### config.mk
export PLATFORM = ihp-sg13g2
export DESIGN_NAME = tick_receiver
export DESIGN_NICKNAME = d
export VERILOG_FILES = /design/src/rtl/tick_pkg.sv /design/src/rtl/sync_2ff.sv /design/src/rtl/tick_receiver.sv
export SDC_FILE = /design/constraint.sdc
export NUM_CORES = 1
export LEC_CHECK = 0
export BUFFER_PORTS_ARGS = -buffer_cell sg13g2_buf_2
export CAP_MARGIN = 10
export CORE_MARGIN = 20
export CORE_UTILIZATION = 59
export CTS_CLUSTER_SIZE = 4
export DETAILED_ROUTE_END_ITERATION = 12
export PLACE_DENSITY_LB_ADDON = 0.15
export REMOVE_ABC_BUFFERS = 1
export SYNTH_ARGS = -nofsm -noshare
export SYNTH_HDL_FRONTEND = slang
export SYNTH_SLANG_ARGS = --single-unit
### constraint.sdc
create_clock -name clk -period 3 [get_ports clk]
set_input_delay 0.3 -clock clk [delete_from_list [all_inputs] [get_ports clk]]
set_output_delay 0.3 -clock clk [all_outputs]
set_load 0.005 [all_outputs]
### src/rtl/tick_pkg.sv
// Shared definitions for the tick receiver: FSM encoding and default sizing.
// The state values are also visible on the debug port, so the encoding is fixed.
package tick_pkg;

    typedef enum logic [1:0] {
        StIdle = 2'd0,
        StArm  = 2'd1,
        StRun  = 2'd2,
        StLost = 2'd3
    } tick_state_e;

    localparam int unsigned TIMEOUT_CYC_DEFAULT = 300_000_000;
    localparam int unsigned CNT_W_DEFAULT       = 8;
    localparam int unsigned WD_W                = 32;

endpackage

### src/rtl/sync_2ff.sv
// Two-flop synchronizer for a single asynchronous bit.
module sync_2ff (
    input  logic clk,
    input  logic rst_n,
    input  logic d,
    output logic q
);

    logic s1_q;
    logic s2_q;

    always_ff @(posedge clk or negedge rst_n) begin
        if (!rst_n) begin
            s1_q <= 1'b0;
            s2_q <= 1'b0;
        end else begin
            s1_q <= d;
            s2_q <= s1_q;
        end
    end

    assign q = s2_q;

endmodule

### src/rtl/tick_receiver.sv
// Receives a slow toggling tick from another clock domain, emits one step pulse per
// accepted edge, counts them, and flags a lost source via a watchdog.
module tick_receiver
    import tick_pkg::*;
#(
    parameter int unsigned TIMEOUT_CYC = TIMEOUT_CYC_DEFAULT,
    parameter int unsigned CNT_W       = CNT_W_DEFAULT
) (
    input  logic             clk,
    input  logic             rst_n,
    input  logic             tog_in,
    input  logic             en,
    input  logic             clr,
    output logic             step,
    output logic [CNT_W-1:0] tick_cnt,
    output logic             timeout,
    output logic [1:0]       state
);

    localparam logic [WD_W-1:0] WdLast = WD_W'(TIMEOUT_CYC - 1);

    logic             s2;
    logic             s3_q;
    logic             tog_edge;
    logic             wd_expired;
    logic             enter_lost;

    tick_state_e      state_q;
    tick_state_e      state_d;
    logic [WD_W-1:0]  wd_q;
    logic [WD_W-1:0]  wd_d;
    logic             step_q;
    logic             step_d;
    logic [CNT_W-1:0] cnt_q;
    logic [CNT_W-1:0] cnt_d;
    logic             timeout_q;
    logic             timeout_d;

    sync_2ff u_sync (
        .clk   (clk),
        .rst_n (rst_n),
        .d     (tog_in),
        .q     (s2)
    );

    // s3 tracks s2 in every state so edges seen while idle are silently consumed.
    always_ff @(posedge clk or negedge rst_n) begin
        if (!rst_n) begin
            s3_q <= 1'b0;
        end else begin
            s3_q <= s2;
        end
    end

    assign tog_edge   = s2 ^ s3_q;
    assign wd_expired = (wd_q == WdLast);

    always_ff @(posedge clk or negedge rst_n) begin
        if (!rst_n) begin
            state_q <= StIdle;
        end else begin
            state_q <= state_d;
        end
    end

    // An edge always beats a watchdog expiry landing on the same cycle.
    always_comb begin
        state_d    = state_q;
        wd_d       = wd_q;
        step_d     = 1'b0;
        enter_lost = 1'b0;
        if (!en) begin
            state_d = StIdle;
        end else begin
            unique case (state_q)
                StIdle: begin
                    state_d = StArm;
                    wd_d    = '0;
                end
                StArm: begin
                    if (tog_edge) begin
                        state_d = StRun;
                        wd_d    = '0;
                        step_d  = 1'b1;
                    end else if (wd_expired) begin
                        state_d    = StLost;
                        enter_lost = 1'b1;
                    end else begin
                        wd_d = wd_q + WD_W'(1);
                    end
                end
                StRun: begin
                    if (tog_edge) begin
                        wd_d   = '0;
                        step_d = 1'b1;
                    end else if (wd_expired) begin
                        state_d    = StLost;
                        enter_lost = 1'b1;
                    end else begin
                        wd_d = wd_q + WD_W'(1);
                    end
                end
                StLost: begin
                    if (tog_edge) begin
                        state_d = StRun;
                        wd_d    = '0;
                        step_d  = 1'b1;
                    end
                end
                default: begin
                    state_d = StIdle;
                end
            endcase
        end
    end

    // A clear coinciding with a step keeps that step, so the count restarts at one.
    always_comb begin
        cnt_d     = cnt_q;
        timeout_d = timeout_q;
        if (clr) begin
            cnt_d     = step_q ? CNT_W'(1) : '0;
            timeout_d = 1'b0;
        end else if (step_q) begin
            cnt_d = cnt_q + CNT_W'(1);
        end
        if (enter_lost) begin
            timeout_d = 1'b1;
        end
    end

    always_ff @(posedge clk or negedge rst_n) begin
        if (!rst_n) begin
            wd_q      <= '0;
            step_q    <= 1'b0;
            cnt_q     <= '0;
            timeout_q <= 1'b0;
        end else begin
            wd_q      <= wd_d;
            step_q    <= step_d;
            cnt_q     <= cnt_d;
            timeout_q <= timeout_d;
        end
    end

    assign step     = step_q;
    assign tick_cnt = cnt_q;
    assign timeout  = timeout_q;
    assign state    = state_q;

endmodule

==> implementation parameters, run 1 <==
Parameter                              Value

Outcome
  Run status ... finished, final reports clean

Synthesis
  Yosys warnings ... 1
  Seq/Total Area, Yosys ... 51.2%
  Share of the synthesized area in the top cell type ... between 50% and 60%
  Most instantiated flip-flop cell in the synthesis netlist ... dfrbpq_1
  Synth Register Bits ... 47
  Post-synth design cell area ... 0.00450 mm2
  Top area cells in the synthesized netlist ... dfrbpq_1 51%, nor2_1 6.3%, xor2_1 6.1%
  Post-synthesis cell count ... between 200 and 300
  Mean cell area of the mapped netlist ... 16.5 um2
  Dominant cell by count in the synthesized netlist ... dfrbpq_1
  Library cell with the largest summed area after synthesis ... dfrbpq_1
  Count of distinct cell types in the synthesized netlist ... 28
  Leading cell types by count after synthesis ... 47 x dfrbpq_1, 39 x nor2_1, 24 x nand2_1, 23 x o21ai_1, 19 x xor2_1

Cells and area
  Final cell utilization of the core ... 67.0%
  Layout cell share with drive strength beyond 1 ... ~8.8%
  Area added between synthesis and finish ... 7.71%
  Number of inserted filler cells in the final layout ... 356
  Number of nets at the end of the flow ... 314
  Layout Cell Area excl Fill ... 0.00484 mm2
  Number of diodes ... 0

STA
  Final sum of negative setup slack ... 0 ns
  Hold violation count in the final report ... 0
  Unrepaired setup endpoints after global routing ... false
  Achievable frequency ... roughly 560 MHz
  Final critical-path share of the clock period ... 59.4%
  Worst hold slack ... around 0.15 ns
  Final worst clock skew ... 0.00622 ns
  Number of max-fanout violations in the final report ... 0
  Final Max Tran Viols ... 0
  Final setup violation count ... 0
  Relative slew slack ... 88.7%
  Measured slew at the worst slew-check pin ... 0.284 ns
  Time the final worst path needs with I/O delays and setup ... 1.78 ns

Detailed routing
  1st-pass router iterations ... 4
  Violation count after the first detailed-routing iteration ... 102
  Final ANT Viol Nets ... 0
  Routed WL per cell ... 22.2 um
  Total wire length ... 6.83 mm
  Residual DRC count ... 0
  Via count of the routed design ... 1945
  Routed vias/inst ... 6.31

Global routing
  Wire length of the first global-routing pass ... 11.4 mm
  Maximum number of pins on one net before global-route repair ... 9
  Number of antenna violations at the first check in global routing ... 0
  Global router's overall resource usage ... 6.23%
  Total overflow reported by the global router ... 0
  Number of global-route vias before repair ... between 1.5k and 2k

Critical path
  Buffers and inverters on the worst path ... 2
  Cell Chain, Critical Path ... nand4_1, nor2_1, nand4_1, buf_1, buf_1, o21ai_1, nor3_1, mux2_1
  Reg-to-reg critical path endpoint ... wd_q[6]
  Stage delay of the slowest cell on the critical path ... approximately 0.28 ns
  Critical path class ... reg2reg
  Worst-path fanout max ... 6
  FF-to-FF path depth ... 8
  Endpoint arrival time on the critical path ... 1.90 ns
  Startpoint class of the critical path ... flip-flop
  Worst Setup End Kind ... flip-flop
  Max stage delay cell, worst path ... nand4_1
  Flop2flop setup slack ... 1.22 ns
  Critical Path RT ... 3.11 ns
  Cell family with the largest share of critical-path delay ... simple AND/OR/NAND/NOR gates
  Reg2Reg Launch Point ... wd_q[0]

Clock network
  Bufs on Longest Clock Path ... 2
  Clock buffers created by TritonCTS ... 9
  Post-CTS sizing ... 0
  Clock latency on the worst-skew pair ... between 0.2 and 0.25 ns
  Setup Buffers After CTS ... 0
  TritonCTS clock tree ... done
  H-tree depth ... 3
  Hold-fix buffers at CTS ... 0
  Number of sinks on the clock net ... 47
  Post-CTS clock slew at the launch and capture registers of the worst setup and hold paths ... 0.05 ns
  Root buf cell ... buf_4

Die
  Die X ... ~130 um
  Die H ... 127 um
  # Taps ... 0
  Placeable Area ... just over 0.007 mm2
  Full die area ... 0.0162 mm2
  Initial Utilization ... 62.2%
  Number of placement rows ... 22
  I/O pins ... 17

Power and ir drop
  Leak ... ~170 nW
  Maximum VDD drop ... 2490 uV
  Power Dens Cells ... 246 mW/mm2

Run
  Max-cap violation count ... 0

Placed design
  Weighted congestion reported at the end of routability-driven placement ... 0.456
  Post-detailed-placement half-perimeter wirelength ... around 5.3 mm
  PortBufs ... 16
  Cell area after placement ... 0.00471 mm2

Worst hold path
  Hold path startpoint ... tog_in
  Cell count of the worst hold path ... 1
  Endpoint of the worst hold path ... u_sync.s1_q
  Class of the worst hold path ... in2reg
-- power by group --
part | internal, mW | switching, mW | total [mW]
Combinational | 0.0251 | 0.0473 | 0.0724
Sequential | 0.864 | 0.0119 | 0.876
Clock | 0.111 | 0.131 | 0.243
Total | 1.00 | 0.190 | 1.19
-- layer usage --
metal | GRT usage [%] | vias to the layer above | wire length (um)
Metal1 | - | 1043 | -
Metal2 | 16.1 | 865 | 3640
Metal3 | 9.61 | 37 | 3020
Metal4 | 0 | 0 | 169
Metal5 | 0 | - | 0
-- cells in the final DEF (no fill, tap or decap), drive strengths merged --
cell type and instances:
inv 10, nor2 39, a21o 2, and2 8
nor4 5, o21ai 23, mux2 4, buf 45
dfrbpq 47, and4 5, nor2b 6, xor2 19
nand3 18, xnor2 7, a22oi 2, or3 6
or4 2, and3 3, nand2b 4, nor3 8
nand2 24, a221oi 1, a21oi 8, nand4 10
or2 2
-- layout make-up --
cell class                 count  area [um2]  share of cell area, %
inverter                       9        49.0                   1.01
timing repair buffer          36         290                   5.99
clock buffer                   9         131                   2.70
clock inverter                 1        5.44                  0.112
sequential                    47        2300                   47.5
multi-input combinational    206        2060                   42.6
-- cell families after synthesis --
logic type | Yosys count | share of synthesized area (%)
AOI/OAI and AO/OA | 36 | 7.63
xor gates and xnor gates | 26 | 8.39
buffers and inverters | 19 | 2.87
DFF | 47 | 51.2
muxes | 4 | 1.61
and+or+nand+nor | 140 | 28.3
-- sequential cells by signal, summed over array words and instances (netlist names) --
signal       flops
s3_q             1
tick_cnt         8
u_sync.s1_q      1
step             1
wd_q            32
timeout          1
state            2
u_sync.q         1
-- stage by stage --
stage / total power [mW] / setup WS [ns] / instances
floorplan: 0.925 / 1.37 / 262
detailed placement: 0.960 / 1.29 / 298
finish: 1.19 / 1.22 / 308
global placement: 0.958 / 1.41 / 298
global route: 1.23 / 1.13 / 308
CTS: 1.20 / 1.27 / 308
-- worst max-delay path by stage --
stage,from,to,cells after the start
after floorplan,wd_q[0],wd_q[27],6
after global placement,wd_q[0],wd_q[6],8
after detailed placement,wd_q[0],wd_q[6],8
after CTS,wd_q[0],wd_q[6],8
after global routing,wd_q[0],wd_q[6],8
final,wd_q[0],wd_q[6],8
No activity file was read; power rests on OpenSTA's default activity.
==> inputs of run 2 (changes only) <==
==> constraint.sdc (replaced) <==
create_clock -name clk -period 1.75 [get_ports clk]
set_input_delay 0.175 -clock clk [delete_from_list [all_inputs] [get_ports clk]]
set_output_delay 0.175 -clock clk [all_outputs]
set_load 0.005 [all_outputs]
==> run 2 against run 1 <==
Net effect: worst hold slack got worse by 0.12 ns; combinational power is 73% higher; power rose by 71%; fmax grew 7.9%; cell count up 0.97%; count of clock-buffer cells in the layout unchanged; critical path type unchanged.
==> implementation parameters, run 2 (synthesis gave the netlist of run 1 again) <==
Parameter                              Value

Outcome
  Run status ... finished, final reports clean

Placed design
  Cell area after placement ... 0.00472 mm2 (+0.23%)
  Post-placement cell count ... 299 (+0.34%)
  Weighted congestion reported at the end of routability-driven placement ... 0.459 (+0.68%)
  Post-placement setup slack ... 0.0613 ns (-1.23 ns)
  Post-detailed-placement half-perimeter wirelength ... 5.39 mm (+2.5%)
  PortBufs ... 16 (unchanged)

Cells and area
  Number of inserted filler cells in the final layout ... 365 (+2.5%)
  Leading cell type in the layout, fill and taps excluded ... dfrbpq_1
  Layout Cell Area excl Fill ... 0.00487 mm2 (+0.64%)
  Number of diodes ... 0 (unchanged)
  Final standard cell count with taps included and fillers excluded ... 311 (+0.97%)
  Register ranked first by flip-flop count ... wd_q
  Highest-count cells in the layout ignoring fill and taps ... 47 x dfrbpq_1, 38 x nor2_1, 24 x nand2_1
  Layout cell share with drive strength beyond 1 ... 9.97% (+1.2 points)
  Area added between synthesis and finish ... 8.39%
  Number of nets at the end of the flow ... 317 (+0.96%)
  Largest register FFs ... 32 (unchanged)

Critical path
  Critical path class ... reg2reg
  Max stage delay cell, worst path ... nand4_1
  Buffers and inverters on the worst path ... 1 (-1)
  Cell type with the highest occurrence count on the critical path ... or3_1
  Total stage count of the critical path ... 7 (-1)
  Cell Chain, Critical Path ... nand4_1, or3_1, buf_1, nor4_2, nand3_1, or3_1, o21ai_1
  Endpoint arrival time on the critical path ... 1.75 ns (-0.15 ns)
  Startpoint class of the critical path ... flip-flop
  Reg-to-reg critical path endpoint ... wd_q[22]
  FF-to-FF path depth ... 7 (-1)
  Cell family with the largest share of critical-path delay ... simple AND/OR/NAND/NOR gates
  Capturing instance or port of the critical path ... wd_q[22]
  Worst Setup End Kind ... flip-flop
  Launch point of the critical path ... wd_q[0]
  Flop2flop setup slack ... 0.1 ns (-1.12 ns)
  Reg2Reg Launch Point ... wd_q[0]
  Worst-path fanout max ... 8 (+2)
  Stage delay of the slowest cell on the critical path ... 0.26 ns (-0.02 ns)
  Critical Path RT ... 1.85 ns (-1.26 ns)

Clock network
  Bufs on Longest Clock Path ... 2 (unchanged)
  Clock buffers created by TritonCTS ... 9 (unchanged)
  Post-CTS clock slew at the launch and capture registers of the worst setup and hold paths ... 0.04 ns (about the same)
  Number of sinks on the clock net ... 47 (unchanged)
  H-tree depth ... 3 (unchanged)
  Root buf cell ... buf_4
  Clock latency on the worst-skew pair ... 0.23 ns (about the same)
  TritonCTS clock tree ... done
  Hold-fix buffers at CTS ... 0 (unchanged)

Power and ir drop
  Leak ... 166 nW (-1.8%)
  Share of power burned in the clock network ... 19.9% (-0.5 points)
  Power Dens Cells ... 418 mW/mm2 (+70%)
  Share of total power in sequential cells ... 73.9% (+0.3 points)
  Power share of the combinational group ... 6.2% (about the same)
  Cell internal power dissipation ... 1.72 mW (+72%)
  Net switching fraction of the power ... 15.6% (-0.36 points)
  Maximum VDD drop ... 2850 uV (+14%)
  NetSw ... 318 uW (+67%)

STA
  Unrepaired setup endpoints after global routing ... false
  Final worst clock skew ... 0.00462 ns (-0.00159 ns)
  Final setup violation count ... 0 (unchanged)
  Number of max-fanout violations in the final report ... 0 (unchanged)
  Achievable frequency ... 606 MHz (+7.9%)
  Final sum of negative setup slack ... 0 ns (unchanged)
  Relative slew slack ... 89.8% (+1.1 points)
  Post-layout worst setup margin ... 0.0996 ns (-1.12 ns)
  Time the final worst path needs with I/O delays and setup ... 1.65 ns (-0.131 ns)
  Final critical-path share of the clock period ... 94.3% (+35 points)
  Final Max Tran Viols ... 0 (unchanged)
  Measured slew at the worst slew-check pin ... 0.255 ns (-0.0284 ns)
  Hold violation count in the final report ... 0 (unchanged)

Worst hold path
  Class of the worst hold path ... in2reg
  Cell count of the worst hold path ... 1 (unchanged)

Global routing
  Total overflow reported by the global router ... 0 (unchanged)
  Number of antenna violations at the first check in global routing ... 0 (unchanged)
  Wire length of the first global-routing pass ... 11.7 mm (+2.8%)
  Maximum number of pins on one net before global-route repair ... 9 (unchanged)
  Number of global-route vias before repair ... 1980 (+0.20%)
  Global router's overall resource usage ... 6.40% (+0.17 points)

Detailed routing
  Routed vias/inst ... 6.22 (-1.6%)
  1st-pass router iterations ... 4 (unchanged)
  Routed WL per cell ... 22.5 um (+1.6%)
  Routed length on Metal4 ... 97 um (-43%)
  Metal2 wire length ... 3.91 mm (+7.4%)
  Via count of the routed design ... 1933 (-0.62%)
  Violation count after the first detailed-routing iteration ... 100 (-2.0%)
  Total wire length ... 7.01 mm (+2.6%)
  Wire length on Metal3 ... 2.98 mm (-1.3%)
  Residual DRC count ... 0 (unchanged)
  Final ANT Viol Nets ... 0 (unchanged)

Die
  Die H ... 127 um (unchanged)
  # Taps ... 0 (unchanged)
  Initial Utilization ... 62.2% (unchanged)
  Placeable Area ... 0.00722 mm2 (unchanged)
  Full die area ... 0.0162 mm2 (unchanged)
  Number of placement rows ... 22 (unchanged)
  I/O pins ... 17 (unchanged)
  Die X ... 127 um (unchanged)

Run
  Max-cap violation count ... 0 (unchanged)
run 2: through the flow:
stage / hold slack, ns / power, mW / util [%]
after floorplan: 0.184 / 1.59 / -
after global placement: 0.191 / 1.64 / 65.3
after detailed placement: 0.190 / 1.65 / 65.3
after CTS: 0.0225 / 2.05 / 67.2
after global routing: 0.00320 / 2.10 / 67.5
final: 0.0306 / 2.03 / 67.5
run 2: power groups by stage:
stage	combinational (mW)	sequential (mW)	clock, mW
global route	0.141	1.50	0.457
CTS	0.126	1.50	0.419
floorplan	0.0658	1.52	0
detailed placement	0.126	1.52	0
finish	0.125	1.50	0.406
global placement	0.123	1.52	0
run 2: per-layer routing:
layer | share of wire (%) | global-route usage (%) | vias to the layer above
Metal5 | 0.36 | 0 | -
Metal1 | - | - | 1049
Metal4 | 1.4 | 0 | 4
Metal3 | 43 | 9.38 | 23
Metal2 | 56 | 17.2 | 857
run 2: area by class of cell:
class,instances,area [um2],share of cell area [%]
sequential,47,2300,47.2
multi-input combinational,206,2070,42.4
timing repair buffer,39,318,6.52
clock buffer,9,131,2.68
inverter,9,49.0,1.01
clock inverter,1,5.44,0.112
run 2: worst min path at each step:
stage           startpoint          end  slack [ns]
6_report            tog_in  u_sync.s1_q        0.03
5_1_grt             tog_in  u_sync.s1_q       0.003
4_1_cts             tog_in  u_sync.s1_q        0.02
3_5_place_dp   u_sync.s1_q     u_sync.q        0.19
3_3_place_gp   u_sync.s1_q     u_sync.q        0.19
2_1_floorplan  u_sync.s1_q     u_sync.q        0.18
run 2: timing repair:
item,4_1_cts,5_1_grt
hold endpoints to repair,0,0
setup buffers,0,2
setup endpoints to repair,0,10
resized for setup,0,1
==> inputs of run 3 (changes only) <==
--- a/config.mk
+++ b/config.mk
@@ -8,9 +8,10 @@
 export BUFFER_PORTS_ARGS = -buffer_cell sg13g2_buf_2
 export CAP_MARGIN = 10
 export CORE_MARGIN = 20
-export CORE_UTILIZATION = 59
+export CORE_UTILIZATION = 45
 export CTS_CLUSTER_SIZE = 4
 export DETAILED_ROUTE_END_ITERATION = 12
+export HOLD_SLACK_MARGIN = 0.1
 export PLACE_DENSITY_LB_ADDON = 0.15
 export REMOVE_ABC_BUFFERS = 1
 export SYNTH_ARGS = -nofsm -noshare
==> run 3 against run 2 <==
Net effect: routed wire length is 7.3% higher; setup slack better by 0.12 ns; sequential share of layout area is 0.24 points lower.
==> implementation parameters, run 3 (synthesis gave the netlist of run 1 again) <==
Parameter                              Value

Global routing
  Number of global-route vias before repair ... 2072 (+4.6%)
  Global router's overall resource usage ... 5.65% (-0.75 points)
  Maximum number of pins on one net before global-route repair ... 9 (unchanged)
  Total overflow reported by the global router ... 0 (unchanged)
  Number of antenna violations at the first check in global routing ... 0 (unchanged)
  Wire length of the first global-routing pass ... 12.5 mm (+6.4%)

Outcome
  Run status ... finished, final reports clean

Detailed routing
  Total wire length ... 7.53 mm (+7.3%)
  Final ANT Viol Nets ... 0 (unchanged)
  Routed WL per cell ... 24.1 um (+7.0%)
  Residual DRC count ... 0 (unchanged)
  Violation count after the first detailed-routing iteration ... 137 (+37%)
  Via count of the routed design ... 2011 (+4.0%)
  Routed vias/inst ... 6.45 (+3.7%)
  1st-pass router iterations ... 4 (unchanged)

Critical path
  Cell Chain, Critical Path ... nand4_1, buf_1, nor2_1, nand4_1, buf_1, buf_1, a21oi_1, o21ai_1, nand2_1
  Worst-path fanout max ... 7 (-1)
  Critical path class ... reg2reg
  Total stage count of the critical path ... 9 (+2)
  Cell type with the highest occurrence count on the critical path ... buf_1
  Startpoint class of the critical path ... flip-flop
  Worst Setup End Kind ... flip-flop
  Endpoint arrival time on the critical path ... 1.65 ns (-0.10 ns)
  Cell family with the largest share of critical-path delay ... simple AND/OR/NAND/NOR gates
  Stage delay of the slowest cell on the critical path ... 0.24 ns (-0.02 ns)
  Buffers and inverters on the worst path ... 3 (+2)
  Reg2Reg Launch Point ... wd_q[0]
  FF-to-FF path depth ... 9 (+2)
  Launch point of the critical path ... wd_q[0]
  Max stage delay cell, worst path ... dfrbpq_1
  Critical Path RT ... 1.86 ns (about the same)

Die
  I/O pins ... 17 (unchanged)
  Die H ... 140 um (+9.9%)
  # Taps ... 0 (unchanged)
  Placeable Area ... 0.00939 mm2 (+30%)
  Number of placement rows ... 25 (+14%)
  Initial Utilization ... 47.9% (-14 points)
  Full die area ... 0.0196 mm2 (+21%)
  Die X ... 140 um (+9.9%)

Placed design
  Post-placement setup slack ... 0.262 ns (+0.200 ns)
  Weighted congestion reported at the end of routability-driven placement ... 0.471 (+2.6%)
  PortBufs ... 16 (unchanged)
  Cell area after placement ... 0.00473 mm2 (+0.27%)
  Post-detailed-placement half-perimeter wirelength ... 5.64 mm (+4.7%)

Cells and area
  Largest register FFs ... 32 (unchanged)
  Highest-count cells in the layout ignoring fill and taps ... 47 x dfrbpq_1, 39 x nor2_1, 24 x nand2_1
  Leading cell type in the layout, fill and taps excluded ... dfrbpq_1
  Layout Cell Area excl Fill ... 0.00490 mm2 (+0.52%)
  Number of diodes ... 0 (unchanged)
  Number of nets at the end of the flow ... 318 (+0.32%)
  Sequential cell area in the final layout ... 0.00230 mm2 (unchanged)
  Area occupied by multi-input gates ... 0.00206 mm2 (-0.18%)
  Final cell utilization of the core ... 52.2% (-15 points)
  Number of inserted filler cells in the final layout ... 528 (+45%)
  Register ranked first by flip-flop count ... wd_q
  Layout cell share with drive strength beyond 1 ... 9.29% (-0.67 points)
  Area added between synthesis and finish ... 8.96%

STA
  Final setup violation count ... 0 (unchanged)
  Number of max-fanout violations in the final report ... 0 (unchanged)
  Time the final worst path needs with I/O delays and setup ... 1.53 ns (-0.118 ns)
  Final sum of negative setup slack ... 0 ns (unchanged)
  Worst hold slack ... 0.127 ns (+0.0960 ns)
  Final Max Tran Viols ... 0 (unchanged)
  Unrepaired setup endpoints after global routing ... false
  Final critical-path share of the clock period ... 87.6% (-6.7 points)
  Post-layout worst setup margin ... 0.217 ns (+0.118 ns)
  Hold violation count in the final report ... 0 (unchanged)
  Measured slew at the worst slew-check pin ... 0.311 ns (+0.0554 ns)
  Achievable frequency ... 653 MHz (+7.7%)
  Final worst clock skew ... 0.00625 ns (+0.00163 ns)
  Relative slew slack ... 87.6% (-2.2 points)

Worst hold path
  Cell count of the worst hold path ... 2 (+1)
  Hold path startpoint ... en
  Class of the worst hold path ... in2reg

Run
  Max-cap violation count ... 0 (unchanged)

Clock network
  Root buf cell ... buf_4
  H-tree depth ... 3 (unchanged)
  TritonCTS clock tree ... done
  Clock buffers created by TritonCTS ... 9 (unchanged)
  Number of sinks on the clock net ... 47 (unchanged)
  Clock latency on the worst-skew pair ... 0.23 ns (about the same)
  Bufs on Longest Clock Path ... 2 (unchanged)
  Post-CTS clock slew at the launch and capture registers of the worst setup and hold paths ... 0.05 ns (about the same)

Power and ir drop
  Maximum VDD drop ... 4310 uV (+51%)
  Leak ... 302 nW (+82%)
  Power Dens Cells ... 420 mW/mm2 (+0.50%)
run 3: cell count changes in the layout (fill, tap and decap cells not counted), sizes merged:
cell	delta
buf	-1
dlygate4sd3	+2
run 3: power breakdown:
part	total (mW)	switching, mW	internal, mW
sequential	1.50	0.0232	1.48
clock	0.419	0.228	0.191
combinational	0.132	0.0843	0.0474
run 3: what timing repair did:
item,in CTS,in global routing
hold buffers,2,0
hold endpoints to repair,2,0
gates resized for setup,0,0
setup buffers,0,0
run 3: layout make-up:
type,count,share of cell area (%)
inverters,9,1.00
multi-input cells,206,42.1
clock inverters,1,0.111
flip-flops and latches,47,47.0
repair buffers,40,7.07
clock buffers,9,2.67
run 3: through the flow:
step,std cells,total power [mW]
after floorplan,262,1.59
after CTS,312,2.07
after global routing,312,2.13
after global placement,300,1.65
final,312,2.06
after detailed placement,300,1.65
run 3: worst paths after layout:
kind                                  to  slack, ns
min in group asynchronous       wd_q[11]       0.19
worst min register to register  u_sync.q       0.20
worst max-delay path             wd_q[8]       0.22
worst max register to register   wd_q[8]       0.22
worst min-delay path             wd_q[9]       0.13
max in group asynchronous       wd_q[17]       1.03
run 3: layer usage:
metal	up-vias	global-route usage [%]	wire (um)
Metal5	-	0	57
Metal2	896	13.4	3660
Metal4	4	0.0716	288
Metal1	1059	-	-
Metal3	52	9.55	3520
